**src/rtl/uart_sync_fifo_if.sv**
```systemverilog
// ---------------------------------------------------------------------------
// uart_sync_fifo_if
// Bus bundle for the UART single-clock FIFO.
//   master : the side that pushes/pops words (host or UART engine)
//            drives wr_en, din, rd_en, flush, err_clr
//            observes dout, count, full/empty, almost flags, error flags
//   slave  : the FIFO itself (the mirror image of master)
// DEPTH must match the FIFO instance so that count has the right width.
// ---------------------------------------------------------------------------
interface uart_sync_fifo_if #(
  parameter int DATA_WIDTH = 8,
  parameter int DEPTH      = 16
);
  localparam int CW = $clog2(DEPTH + 1);

  logic                  wr_en;
  logic [DATA_WIDTH-1:0] din;
  logic                  rd_en;
  logic [DATA_WIDTH-1:0] dout;
  logic                  full;
  logic                  empty;
  logic                  almost_full;
  logic                  almost_empty;
  logic [CW-1:0]         count;
  logic                  flush;
  logic                  err_clr;
  logic                  overflow;
  logic                  underflow;

  modport master (
    output wr_en, din, rd_en, flush, err_clr,
    input  dout, full, empty, almost_full, almost_empty, count,
           overflow, underflow
  );

  modport slave (
    input  wr_en, din, rd_en, flush, err_clr,
    output dout, full, empty, almost_full, almost_empty, count,
           overflow, underflow
  );
endinterface

```
**src/rtl/uart_sync_fifo.sv**
```systemverilog
// ---------------------------------------------------------------------------
// uart_sync_fifo
// Parametrised single-clock first-word-fall-through FIFO for the UART TX/RX
// data paths. Any DEPTH >= 2 is supported, including non-powers of two.
// Ports:
//   clk    : single clock, rising edge
//   reset  : asynchronous, active-high
//   bus    : uart_sync_fifo_if.slave
//            wr_en/din     push a word (dropped when full and no pop)
//            rd_en         pop the head word
//            dout          head word, valid whenever empty = 0
//            count         exact occupancy 0..DEPTH
//            full/empty/almost_full/almost_empty  decoded from count only
//            flush         synchronous clear of contents
//            err_clr       clears the sticky overflow/underflow flags
// ---------------------------------------------------------------------------
module uart_sync_fifo #(
  parameter int DATA_WIDTH    = 8,
  parameter int DEPTH         = 16,
  parameter int AFULL_THRESH  = 12,
  parameter int AEMPTY_THRESH = 4
) (
  input  logic            clk,
  input  logic            reset,
  uart_sync_fifo_if.slave bus
);

  localparam int CW = $clog2(DEPTH + 1);
  localparam int PW = (DEPTH > 1) ? $clog2(DEPTH) : 1;

  logic [DATA_WIDTH-1:0] mem [DEPTH];
  logic [PW-1:0]         wr_ptr;
  logic [PW-1:0]         rd_ptr;
  logic [CW-1:0]         count_r;
  logic                  overflow_r;
  logic                  underflow_r;

  logic empty_w;
  logic full_w;
  logic rd_acc;
  logic wr_acc;
  logic ovf_set;
  logic udf_set;

  // Pointers wrap by explicit compare so DEPTH need not be a power of two.
  function automatic logic [PW-1:0] next_ptr(input logic [PW-1:0] p);
    return (p == PW'(DEPTH - 1)) ? '0 : p + PW'(1);
  endfunction

  // Flags decode the count register only, so no request input reaches them
  // combinationally.
  assign empty_w = (count_r == '0);
  assign full_w  = (count_r == CW'(DEPTH));

  // A pop frees a slot in the same edge, so a full FIFO still takes a write
  // when it is read at the same time.
  assign rd_acc  = bus.rd_en & ~empty_w;
  assign wr_acc  = bus.wr_en & (~full_w | rd_acc);

  // Flush swallows the requests of its cycle, including their error effects.
  assign ovf_set = bus.wr_en & ~wr_acc & ~bus.flush;
  assign udf_set = bus.rd_en & empty_w & ~bus.flush;

  // Storage is deliberately left out of reset; stale words are never visible
  // because dout is only meaningful while count is non-zero.
  always_ff @(posedge clk) begin
    if (wr_acc && !bus.flush) begin
      mem[wr_ptr] <= bus.din;
    end
  end

  always_ff @(posedge clk or posedge reset) begin
    if (reset) begin
      wr_ptr      <= '0;
      rd_ptr      <= '0;
      count_r     <= '0;
      overflow_r  <= 1'b0;
      underflow_r <= 1'b0;
    end else begin
      if (bus.flush) begin
        wr_ptr  <= '0;
        rd_ptr  <= '0;
        count_r <= '0;
      end else begin
        if (wr_acc) begin
          wr_ptr <= next_ptr(wr_ptr);
        end
        if (rd_acc) begin
          rd_ptr <= next_ptr(rd_ptr);
        end
        case ({wr_acc, rd_acc})
          2'b10:   count_r <= count_r + CW'(1);
          2'b01:   count_r <= count_r - CW'(1);
          default: count_r <= count_r;
        endcase
      end
      // A new error event wins over a clear arriving in the same cycle.
      overflow_r  <= ovf_set | (overflow_r  & ~bus.err_clr);
      underflow_r <= udf_set | (underflow_r & ~bus.err_clr);
    end
  end

  assign bus.dout         = mem[rd_ptr];
  assign bus.count        = count_r;
  assign bus.empty        = empty_w;
  assign bus.full         = full_w;
  assign bus.almost_full  = (count_r >= CW'(AFULL_THRESH));
  assign bus.almost_empty = (count_r <= CW'(AEMPTY_THRESH));
  assign bus.overflow     = overflow_r;
  assign bus.underflow    = underflow_r;

endmodule

```
**src/flat_wrapper.sv**
```systemverilog
// flat-port wrapper written by rule: the top's interface ports become plain ports
module uart_sync_fifo_flat 
#(
  parameter int DATA_WIDTH    = 8,
  parameter int DEPTH         = 16,
  parameter int AFULL_THRESH  = 12,
  parameter int AEMPTY_THRESH = 4
)
  (clk, reset, bus_wr_en, bus_din, bus_rd_en, bus_flush, bus_err_clr, bus_dout, bus_full, bus_empty, bus_almost_full, bus_almost_empty, bus_count, bus_overflow, bus_underflow);
  uart_sync_fifo_if #(.DATA_WIDTH(DATA_WIDTH), .DEPTH(DEPTH)) bus_i ();
  input  logic clk;
  input  logic reset;
  input wire logic [$bits(bus_i.wr_en)-1:0] bus_wr_en;
  input wire logic [$bits(bus_i.din)-1:0] bus_din;
  input wire logic [$bits(bus_i.rd_en)-1:0] bus_rd_en;
  input wire logic [$bits(bus_i.flush)-1:0] bus_flush;
  input wire logic [$bits(bus_i.err_clr)-1:0] bus_err_clr;
  output wire logic [$bits(bus_i.dout)-1:0] bus_dout;
  output wire logic [$bits(bus_i.full)-1:0] bus_full;
  output wire logic [$bits(bus_i.empty)-1:0] bus_empty;
  output wire logic [$bits(bus_i.almost_full)-1:0] bus_almost_full;
  output wire logic [$bits(bus_i.almost_empty)-1:0] bus_almost_empty;
  output wire logic [$bits(bus_i.count)-1:0] bus_count;
  output wire logic [$bits(bus_i.overflow)-1:0] bus_overflow;
  output wire logic [$bits(bus_i.underflow)-1:0] bus_underflow;
  assign bus_i.wr_en = bus_wr_en;
  assign bus_i.din = bus_din;
  assign bus_i.rd_en = bus_rd_en;
  assign bus_i.flush = bus_flush;
  assign bus_i.err_clr = bus_err_clr;
  assign bus_dout = bus_i.dout;
  assign bus_full = bus_i.full;
  assign bus_empty = bus_i.empty;
  assign bus_almost_full = bus_i.almost_full;
  assign bus_almost_empty = bus_i.almost_empty;
  assign bus_count = bus_i.count;
  assign bus_overflow = bus_i.overflow;
  assign bus_underflow = bus_i.underflow;
  uart_sync_fifo #(.DATA_WIDTH(DATA_WIDTH), .DEPTH(DEPTH), .AFULL_THRESH(AFULL_THRESH), .AEMPTY_THRESH(AEMPTY_THRESH)) u_core (.clk(clk), .reset(reset), .bus(bus_i));
endmodule
```
**config.mk**
```make
export PLATFORM = asap7
export DESIGN_NAME = uart_sync_fifo_flat
export DESIGN_NICKNAME = d
export VERILOG_FILES = /design/src/rtl/uart_sync_fifo_if.sv /design/src/rtl/uart_sync_fifo.sv /design/src/flat_wrapper.sv
export SDC_FILE = /design/constraint.sdc
export NUM_CORES = 1
export LEC_CHECK = 0
export BUFFER_PORTS_ARGS = -buffer_cell BUFx4_ASAP7_75t_R
export CAP_MARGIN = 0
export CORE_ASPECT_RATIO = 1.25
export CORE_MARGIN = 0.75
export CORE_UTILIZATION = 40
export CORNER = BC
export DETAILED_ROUTE_END_ITERATION = 16
export PLACE_DENSITY = 0.67
export SETUP_SLACK_MARGIN = 2.0
export SLEW_MARGIN = 5
export SYNTH_ARGS = -nofsm -noshare
export SYNTH_HDL_FRONTEND = slang
export SYNTH_SLANG_ARGS = --single-unit
```
**constraint.sdc**
```tcl
# times in ps, capacitances in fF
create_clock -name clk -period 550 [get_ports clk]
set_input_delay 82.5 -clock clk [delete_from_list [all_inputs] [get_ports clk]]
set_output_delay 82.5 -clock clk [all_outputs]
set_load 0.5 [all_outputs]
```
==> results.ini, run 1 <==
[pwr]
p_leak_nw = 69.6
p_sw_mw = 0.453
p_int_mw = 1.13
ir_drop_mv = 3.42
combPwrFrac_pct = 34.0
p_clk_share_pct = 31.3
switching_share_pct = 28.5
sequentialPowerShare_pct = 34.7
power_density_mw_per_mm2 = 14200

[detailed_routing]
drc = 0
num_vias = 6780
dr.pass1.iters = 4
ant_nets = 0
routed_via_density = 7.03
first_iter_violations = 183
routed_wl_um = 2110
wl_per_cell_um = 2.19

[critical_path]
cp.buffers_inverters = 3
start_kind = register
r2r_setup_slack_ps = 258
cp_slowest_cell = INVx1
crit_family = buffers and inverters
worstSetupPathType = reg -> out
crit_path_end_kind = output pin
r2r-start = u_core.bus.count[0]
required_ps = 468
rr_worst_depth = 8
critPathArrivalTime_ps = 352
path_max_fanout = 35
r2r-end = u_core.bus.count[3]
cpPeakStageDelay_ps = 69
crit_chain = BUFx3 -> INVx1 -> OA211x2 -> OR3x1 -> AND3x1 -> AO21x1 -> BUFx4

[cells_and_area]
post-route-util_pct = 43.6
finalNetCount = 835
drive_gt1_share_pct = 23.0
n_antenna_cell = 0
syn_to_final_growth_pct = 7.97

[cts]
cts_buffers = 17
h-tree-depth = 4
clock_latency_ps = 63
cts.clk_slew.worst_paths_ps = 12
cts_setup_buffers = 0
cts_root_buf = BUFx4
cts_sinks = 143
cts_resized = 0
cts_tree = built
hold_buffers = 0
clock_path_buffers = 2

[die]
die_area_um2 = 309
start_util_pct = 40.4
die_height_um = 19.5
io_pins = 33
die_w_um = 15.9
fp.coreArea_um2 = 256
num_rows = 66

[timing]
fin_skew_ps = 3.85
fin_ws_ps = 115
hold_viol = 0
fin_crit_sh_pct = 79.0
tightest_slew_ps = 149
setup_viol = 0
finalSetupTns_ps = 0
relSlewSlack_pct = 53.4
rsz0062_at_grt = false
holdWs_ps = 39.0
maxSlewViolCount = 0
max_freq_mhz = 2300
layout_min_cycle_time_ps = 435

[place]
gp_congestion = 0.554
port_buffers = 32
place_hpwl_um = 1420
pre_cts_ws_ps = 191

[synthesis]
synthTopCellsByArea = DFFHQNx1 (36%), AO21x1 (11%), NOR2x1 (7.9%)
synth_top_area_share_pct = 36.1
synth_top_area_cell = DFFHQNx1
synthDistinctLibCells = 34
synth_ff_type = DFFHQNx1
syn_inst = 819
synth_common_cells = AO21x1 (131), DFFHQNx1 (128), NOR2x1 (93)
postSynthAreaPerCell_um2 = 0.126
synth.cell_area_um2 = 103
synth-seq-cells = 143
async_flop_share_pct = 10.5
synth_warnings = 1
synth-seq-area-share_pct = 41.6
post-synth-top-count-cell = AO21x1

[hold_path]
holdPathEnd = u_core.wr_ptr[2]
holdPathStages = 2
min_from = bus_flush
worst_hold_path_type = in -> reg

[global_routing]
overflow = 0
grt_max_degree = 89
grt.total_usage_pct = 8.53
grt_pass1_wl_um = 3250
grt_pass1_vias = 6234

[run_status]
run_status = finished clean

[flow_run]
maxCapViolCount = 0

[layout by cell type, fill, tap and decap left out, types with 9 or more instances in the layout]
master / count
BUFx4: 33
AND3x1: 15
OA21x2: 43
DFFASRHQNx1: 15
NAND2x1: 92
NOR2x1: 93
DFFHQNx1: 128
INVx1: 84
OR3x1: 22
BUFx10: 16
AO21x1: 131
OR4x1: 9
TIEHIx1: 15
OA211x2: 57
AND4x1: 28
[worst max-delay path by stage]
stage | slack (ps) | from | to | depth (start not counted)
after global routing | 101 | u_core.rd_ptr[1] | bus_dout[2] | 7
after detailed placement | 191 | u_core.rd_ptr[1] | bus_dout[2] | 7
after global placement | 191 | u_core.rd_ptr[1] | bus_dout[2] | 7
final | 115 | u_core.rd_ptr[1] | bus_dout[1] | 7
after CTS | 122 | u_core.rd_ptr[1] | bus_dout[2] | 7
after floorplan | 275 | bus_wr_en | u_core.bus.count[3] | 9
[sequential cells by signal, summed over array words and instances (netlist names)]
signal                flops
u_core.bus.count          5
u_core.mem              128
u_core.bus.underflow      1
u_core.bus.overflow       1
u_core.wr_ptr             4
u_core.rd_ptr             4
[cells by family (layout without fill, tap and decap cells)]
| group | Yosys count | in the layout | synth area share, % |
|---|---|---|---|
| fa+ha+maj | 2 | 2 | 0.395 |
| flops | 143 | 143 | 41.6 |
| buf+inv | 155 | 154 | 10.2 |
| other cells | 1 | 15 | 0.0423 |
| simple gates | 273 | 273 | 24.2 |
| compound gates | 239 | 239 | 22.7 |
| xor+xnor | 6 | 6 | 0.945 |
[per-stage QoR]
| stage | cell area, um^2 | std cells | total power [mW] |
|---|---|---|---|
| finish | 112 | 964 | 1.59 |
| detailed placement | 105 | 932 | 1.10 |
| global placement | 105 | 932 | 1.10 |
| global route | 112 | 964 | 1.63 |
| floorplan | 104 | 833 | 1.01 |
| CTS | 112 | 964 | 1.59 |
[metal layers]
metal | track usage (%) | wire length [um]
M2 | 18.2 | 781
M3 | 18.4 | 1130
M4 | 1.74 | 132
M6 | 0 | 0
M5 | 2.96 | 74
M7 | 0 | 0
[power groups by stage]
stage | Clock (mW) | Sequential [mW] | Combinational [mW]
6_report | 0.497 | 0.551 | 0.540
5_1_grt | 0.513 | 0.555 | 0.566
4_1_cts | 0.501 | 0.551 | 0.542
3_5_place_dp | 0 | 0.562 | 0.540
3_3_place_gp | 0 | 0.562 | 0.539
2_1_floorplan | 0 | 0.558 | 0.449
[final cells by class]
type	count	area, um^2
Clock buffer	30	6.59
Clock inverter	2	0.146
Fill cell	1279	144
Inverter	86	3.88
Multi-Input combinational cell	520	49.8
Sequential cell	143	43.0
Tap cell	132	3.85
Tie cell	15	0.656
Timing Repair Buffer	36	3.67
Note: power is estimated with default switching activity, not from simulation.
==> inputs of run 2 (changes only) <==
==> constraint.sdc (replaced) <==
# times in ps, capacitances in fF
create_clock -name clk -period 440 [get_ports clk]
set_input_delay 66 -clock clk [delete_from_list [all_inputs] [get_ports clk]]
set_output_delay 66 -clock clk [all_outputs]
set_load 0.5 [all_outputs]
==> results.ini, run 2 (synthesis gave the netlist of run 1 again) <==
[die]
io_pins = 33  ; unchanged
start_util_pct = 40.4  ; unchanged
die_w_um = 15.9  ; unchanged
die_height_um = 19.5  ; unchanged
die_area_um2 = 309  ; unchanged
fp.coreArea_um2 = 256  ; unchanged
num_rows = 66  ; unchanged

[timing]
tightest_slew_ps = 164  ; was 149 ps
fin_ws_ps = 73.4  ; was 115 ps
max_freq_mhz = 2730
fin_crit_sh_pct = 83.3
hold_viol = 0  ; unchanged
maxSlewViolCount = 0  ; unchanged
finalSetupTns_ps = 0  ; unchanged
rsz0062_at_grt = false  ; unchanged
setup_viol = 0  ; unchanged
layout_min_cycle_time_ps = 367
fin_skew_ps = 4.63  ; was 3.85 ps
relSlewSlack_pct = 48.8  ; was 53.4%

[pwr]
p_leak_nw = 68.4  ; was 69.6 nW
power_density_mw_per_mm2 = 17200  ; was 14200 mW/mm^2
totalPowerFinal_mw = 1.90  ; was 1.59 mW
ir_drop_mv = 4.22  ; was 3.42 mV

[detailed_routing]
first_iter_violations = 160  ; was 183
dr.pass1.iters = 4  ; unchanged
drc = 0  ; unchanged
num_vias = 6843  ; was 6780
routed_via_density = 7.11  ; was 7.03
wl_per_cell_um = 2.17  ; was 2.19 um
routed_wl_um = 2090  ; was 2110 um
ant_nets = 0  ; unchanged

[place]
gp_congestion = 0.549  ; was 0.554
placed_cell_area_um2 = 105  ; unchanged
port_buffers = 32  ; unchanged
pre_cts_ws_ps = 145  ; was 191 ps
place_hpwl_um = 1380  ; was 1420 um
dp_cells = 932  ; unchanged

[critical_path]
crit_path_end_kind = output pin  ; unchanged
required_ps = 374  ; was 468 ps
r2r-start = u_core.bus.count[0]  ; unchanged
critPathMostFrequentCell = AO21x1
cpPeakStageDelay_ps = 50  ; was 69 ps
crit_chain = BUFx6f -> OA211x2 -> OA21x2 -> AO21x1 -> AO21x1 -> BUFx4  ; was BUFx3 -> INVx1 -> OA211x2 -> OR3x1 -> AND3x1 -> AO21x1 -> BUFx4
worstSetupPathType = reg -> out  ; unchanged
critPathArrivalTime_ps = 301  ; was 352 ps
r2r-end = u_core.bus.count[3]  ; unchanged
rr_worst_depth = 8  ; unchanged
r2r_setup_slack_ps = 149  ; was 258 ps
cp_slowest_cell = OA211x2  ; was INVx1
start_kind = register  ; unchanged
path_max_fanout = 92  ; was 35
crit_family = compound AO/OA/AOI/OAI gates  ; was buffers and inverters
cp.buffers_inverters = 2  ; was 3

[cells_and_area]
final-seq-area_um2 = 43.0  ; unchanged
fill_cells = 1317  ; was 1279
finalNetCount = 835  ; unchanged
largest_register_ffs = 128  ; unchanged
largest_register = u_core.mem  ; unchanged
n_antenna_cell = 0  ; unchanged
drive_gt1_share_pct = 22.7  ; was 23.0%
final_cell_mix = AO21x1 (131), DFFHQNx1 (128), NOR2x1 (93), NAND2x1 (92), INVx1 (85)  ; was AO21x1 (131), DFFHQNx1 (128), NOR2x1 (93), NAND2x1 (92), INVx1 (84)
finalNonFillerCells = 963  ; was 964
layout_commonest_cell = AO21x1  ; unchanged
design_area_um2 = 110  ; was 112 um^2
multi_input_area_um2 = 49.8  ; unchanged
syn_to_final_growth_pct = 6.87  ; was 7.97%

[cts]
clock_path_buffers = 2  ; unchanged
cts.clk_slew.worst_paths_ps = 13  ; was 12 ps
h-tree-depth = 4  ; unchanged
cts_setup_buffers = 0  ; unchanged
cts_sinks = 143  ; unchanged
cts_tree = built  ; unchanged
cts_root_buf = BUFx4  ; unchanged
clock_latency_ps = 63  ; about the same
cts_resized = 0  ; unchanged
cts_buffers = 17  ; unchanged
hold_buffers = 0  ; unchanged

[global_routing]
overflow = 0  ; unchanged
grt_max_degree = 93  ; was 89
grt_pass1_wl_um = 3280  ; was 3250 um
grt.total_usage_pct = 8.50  ; was 8.53%
grt_pass1_vias = 6259  ; was 6234

[hold_path]
worst_hold_path_type = in -> reg  ; unchanged
holdPathEnd = u_core.wr_ptr[2]  ; unchanged
holdPathStages = 2  ; unchanged
min_from = bus_flush  ; unchanged

[run_status]
run_status = finished clean  ; unchanged

[flow_run]
maxCapViolCount = 0  ; unchanged

## run 2: through the flow
step,hold slack [ps],util (%)
global placement,44.7,41.0
CTS,20.4,43.2
global route,19.6,43.2
detailed placement,44.8,41.0
finish,21.5,43.2
floorplan,43.4,-
## run 2: final cells by class
type	count	area share (%)
timing repair buffer	36	3.33
inverter	86	3.51
tie	15	0.594
clock buffer	24	4.61
tap	132	3.48
clock inverter	7	0.462
sequential	143	38.9
multi-input combinational	520	45.1
## run 2: worst register-to-register path: stages (launching register included)
cell,delay (ps)
DFFASRHQNx1,63
AND5x2,37
OR3x1,37
FAx1,41
FAx1,30
INVx1,12
AND4x1,25
OA211x2,22
AO21x2,12
## run 2: per-layer routing
layer  GRT usage [%]  vias to the layer above  wire (um)
M1                 -                     2711          -
M2              18.4                     3801        797
M3              18.5                      289       1110
M4              1.75                       42        128
M5              2.41                        0         55
M6                 0                        0          0
M7                 0                        -          0
## run 2: where the power goes
part | switching (mW) | leakage, nW | internal (mW)
Clock | 0.201 | 5.23 | 0.334
Sequential | 0.0731 | 19.3 | 0.615
Combinational | 0.293 | 43.9 | 0.383
Total | 0.566 | 68.4 | 1.33
## run 2: how the worst max path moves through the flow
stage / start / to / slack [ps] / cells past startpoint
2_1_floorplan: u_core.bus.count[0] / u_core.bus.count[3] / 172 / 9
3_3_place_gp: u_core.rd_ptr[1] / bus_dout[5] / 146 / 6
6_report: u_core.rd_ptr[0] / bus_dout[7] / 73 / 6
4_1_cts: u_core.rd_ptr[1] / bus_dout[5] / 79 / 6
3_5_place_dp: u_core.rd_ptr[1] / bus_dout[5] / 145 / 6
5_1_grt: u_core.rd_ptr[1] / bus_dout[5] / 68 / 6
==> inputs of run 3 (changes only) <==
--- a/config.mk
+++ b/config.mk
@@ -5,6 +5,7 @@
 export SDC_FILE = /design/constraint.sdc
 export NUM_CORES = 1
 export LEC_CHECK = 0
+export ABC_AREA = 1
 export BUFFER_PORTS_ARGS = -buffer_cell BUFx4_ASAP7_75t_R
 export CAP_MARGIN = 0
 export CORE_ASPECT_RATIO = 1.25
@@ -12,7 +13,7 @@
 export CORE_UTILIZATION = 40
 export CORNER = BC
 export DETAILED_ROUTE_END_ITERATION = 16
-export PLACE_DENSITY = 0.67
+export PLACE_DENSITY = 0.69
 export SETUP_SLACK_MARGIN = 2.0
 export SLEW_MARGIN = 5
 export SYNTH_ARGS = -nofsm -noshare
==> constraint.sdc (replaced) <==
# times in ps, capacitances in fF
create_clock -name clk -period 330 [get_ports clk]
set_input_delay 49.5 -clock clk [delete_from_list [all_inputs] [get_ports clk]]
set_output_delay 49.5 -clock clk [all_outputs]
set_load 0.5 [all_outputs]
==> results.ini, run 3 <==
[timing]
finalSetupTns_ps = 0  ; unchanged
rsz0062_at_grt = true  ; was false
hold_viol = 0  ; unchanged
holdWs_ps = 7.72  ; was 21.5 ps
layout_min_cycle_time_ps = 319
relSlewSlack_pct = 50.5  ; was 48.8%
tightest_slew_ps = 158  ; was 164 ps
fin_crit_sh_pct = 96.8
maxSlewViolCount = 0  ; unchanged
setup_viol = 0  ; unchanged
max_freq_mhz = 3130
fin_skew_ps = 3.53  ; was 4.63 ps

[die]
io_pins = 33  ; unchanged
start_util_pct = 40.7  ; was 40.4%
die_area_um2 = 377  ; was 309 um^2
num_rows = 73  ; was 66
fp.coreArea_um2 = 315  ; was 256 um^2
die_height_um = 21.5  ; was 19.5 um
die_w_um = 17.5  ; was 15.9 um

[cells_and_area]
final_cell_mix = AO21x1 (180), INVx1 (154), NOR2x1 (140), AOI21x1 (130)  ; was AO21x1 (131), DFFHQNx1 (128), NOR2x1 (93), NAND2x1 (92), INVx1 (85)
fill_cells = 1550  ; was 1317
layout_commonest_cell = AO21x1  ; unchanged
syn_to_final_growth_pct = 8.62  ; was 6.87%
largest_register = u_core.mem  ; unchanged
finalNetCount = 1061  ; was 835
design_area_um2 = 139  ; was 110 um^2
drive_gt1_share_pct = 11.6  ; was 22.7%
n_antenna_cell = 0  ; unchanged
largest_register_ffs = 128  ; unchanged
post-route-util_pct = 44.3  ; was 43.2%

[critical_path]
cp.depth = 7  ; was 6
r2r-start = u_core.bus.count[0]  ; unchanged
cp-startpoint = u_core.rd_ptr[0]  ; unchanged
cp.buffers_inverters = 2  ; unchanged
cpPeakStageDelay_ps = 50  ; about the same
critPathMostFrequentCell = AO21x1  ; unchanged
crit_chain = BUFx8 -> AO21x1 -> AO21x1 -> AO21x1 -> AO21x1 -> NAND2x1 -> BUFx4  ; was BUFx6f -> OA211x2 -> OA21x2 -> AO21x1 -> AO21x1 -> BUFx4
critPathArrivalTime_ps = 270  ; was 301 ps
worstSetupPathType = reg -> out  ; unchanged
crit_path_end_kind = output pin  ; unchanged
cp_slowest_cell = DFFASRHQNx1  ; was OA211x2
r2r-end = u_core.bus.count[3]  ; unchanged
r2r_setup_slack_ps = 49  ; was 149 ps
path_max_fanout = 64  ; was 92
cp-endpoint = bus_dout[6]  ; was bus_dout[7]
required_ps = 281  ; was 374 ps
rr_worst_depth = 9  ; was 8
start_kind = register  ; unchanged
crit_family = compound AO/OA/AOI/OAI gates  ; unchanged

[place]
gp_congestion = 0.541  ; was 0.549
port_buffers = 32  ; unchanged
place_hpwl_um = 1570  ; was 1380 um
placed_cell_area_um2 = 133  ; was 105 um^2

[pwr]
ir_drop_mv = 5.03  ; was 4.22 mV
p_leak_nw = 78.4  ; was 68.4 nW
power_density_mw_per_mm2 = 18300  ; was 17200 mW/mm^2
totalPowerFinal_mw = 2.55  ; was 1.90 mW

[global_routing]
grt_max_degree = 65  ; was 93
grt_pass1_wl_um = 4120  ; was 3280 um
overflow = 0  ; unchanged
grt.total_usage_pct = 8.74  ; was 8.50%
grt_pass1_vias = 7837  ; was 6259

[synthesis]
synth_warnings = 1  ; unchanged
synth-seq-cells = 143  ; unchanged
synth_top_area_share_pct = 29.1  ; was 36.1%
synth_ff_type = DFFHQNx1  ; unchanged
async_flop_share_pct = 10.5  ; unchanged
synth_top_area_cell = DFFHQNx1  ; unchanged
synthTopCellsByArea = DFFHQNx1 (29%), NOR3x1 (16%), AO21x1 (12%)  ; was DFFHQNx1 (36%), AO21x1 (11%), NOR2x1 (7.9%)
post-synth-top-count-cell = AO21x1  ; unchanged
synth_common_cells = AO21x1 (180), INVx1 (155), NOR2x1 (140)  ; was AO21x1 (131), DFFHQNx1 (128), NOR2x1 (93)
syn_inst = 1040  ; was 819
synthDistinctLibCells = 28  ; was 34
synth.cell_area_um2 = 128  ; was 103 um^2
synth-seq-area-share_pct = 33.5  ; was 41.6%
postSynthAreaPerCell_um2 = 0.123  ; was 0.126 um^2

[cts]
clock_latency_ps = 63  ; about the same
cts_setup_buffers = 0  ; unchanged
hold_buffers = 0  ; unchanged
cts.clk_slew.worst_paths_ps = 12  ; was 13 ps
cts_resized = 1  ; was 0
cts_root_buf = BUFx4  ; unchanged
cts_buffers = 17  ; unchanged
cts_sinks = 143  ; unchanged
cts_tree = built  ; unchanged
h-tree-depth = 4  ; unchanged
clock_path_buffers = 2  ; unchanged

[detailed_routing]
dr.pass1.iters = 2  ; was 4
wl_per_cell_um = 2.18  ; was 2.17 um
first_iter_violations = 86  ; was 160
routed_wl_um = 2620  ; was 2090 um
wl_m2_um = 993  ; was 797 um
drc = 0  ; unchanged
routed_via_density = 7.08  ; was 7.11
num_vias = 8523  ; was 6843
wl_m4_um = 186  ; was 128 um
m3_length_um = 1390  ; was 1110 um
ant_nets = 0  ; unchanged

[run_status]
run_status = finished clean  ; unchanged

[flow_run]
maxCapViolCount = 0  ; unchanged

[hold_path]
worst_hold_path_type = in -> reg  ; unchanged

[run 3: cell types whose count changed in the layout (fill, tap and decap cells not counted), moves of 11 or more]
cell	before	now
INVx1	85	154
AOI21x1	0	130
BUFx3	3	22
OA211x2	57	1
AND3x1	15	4
NOR2x1	93	140
AND4x1	28	0
NOR3x1	1	128
NAND2x1	92	20
OR3x1	22	0
OA21x2	43	3
AO21x1	131	180
[run 3: layout make-up]
| type | count | area, um^2 | share of cell area [%] |
|---|---|---|---|
| well taps | 146 | 4.26 | 3.05 |
| repair buffers | 65 | 6.82 | 4.89 |
| multi-input cells | 643 | 71.0 | 50.9 |
| tie cells | 15 | 0.656 | 0.471 |
| flip-flops and latches | 143 | 43.0 | 30.8 |
| inverters | 160 | 7.10 | 5.09 |
| clock inverters | 6 | 0.787 | 0.565 |
| clock buffers | 25 | 5.82 | 4.17 |
[run 3: layer usage]
layer / up-vias / GRT usage [%] / part of all wire (%)
M1: 3341 / - / -
M7: - / 0 / 0
M2: 4784 / 19.5 / 38
M5: 0 / 2.03 / 1.8
M4: 46 / 1.79 / 7.1
M3: 352 / 18.9 / 53
M6: 0 / 0 / 0
[run 3: how the worst min path moves through the flow]
stage | from | end | slack (ps) | cells past startpoint
global placement | u_core.mem[14][1] | u_core.mem[14][1] | 43 | 3
finish | bus_err_clr | u_core.bus.underflow | 8 | 3
global route | bus_err_clr | u_core.bus.overflow | 4 | 3
CTS | bus_err_clr | u_core.bus.underflow | 5 | 3
detailed placement | u_core.mem[7][6] | u_core.mem[7][6] | 43 | 3
floorplan | u_core.mem[11][0] | u_core.mem[11][0] | 42 | 3
[run 3: stage by stage]
| stage | worst slack, ps | std cells |
|---|---|---|
| after CTS | 7.94 | 1203 |
| after global placement | 57.8 | 1172 |
| after global routing | 0.210 | 1203 |
| after floorplan | 67.0 | 1054 |
| after detailed placement | 53.3 | 1172 |
| final | 10.7 | 1203 |
[run 3: where the power goes]
group / internal, mW / switching [mW] / total [mW]
clock network: 0.515 / 0.290 / 0.805
registers: 0.790 / 0.0584 / 0.848
logic: 0.416 / 0.485 / 0.900
[run 3: kinds of logic after synthesis]
| logic type | synth area share (%) |
|---|---|
| compound gates | 25.8 |
| xor+xnor | 0.500 |
| fa+ha+maj | 0.318 |
| buf+inv | 11.2 |
| flops | 33.5 |
| other cells | 0.0341 |
| simple gates | 28.7 |
[run 3: worst reg2reg max path, stage by stage (launching register included)]
cell         delay (ps)
DFFASRHQNx1          53
NAND2x1              24
NOR2x2               16
AOI21x1              20
NAND2x1              24
FAx1                 42
FAx1                 25
XNOR2x2              26
XNOR2x2              25
OAI21x1               9
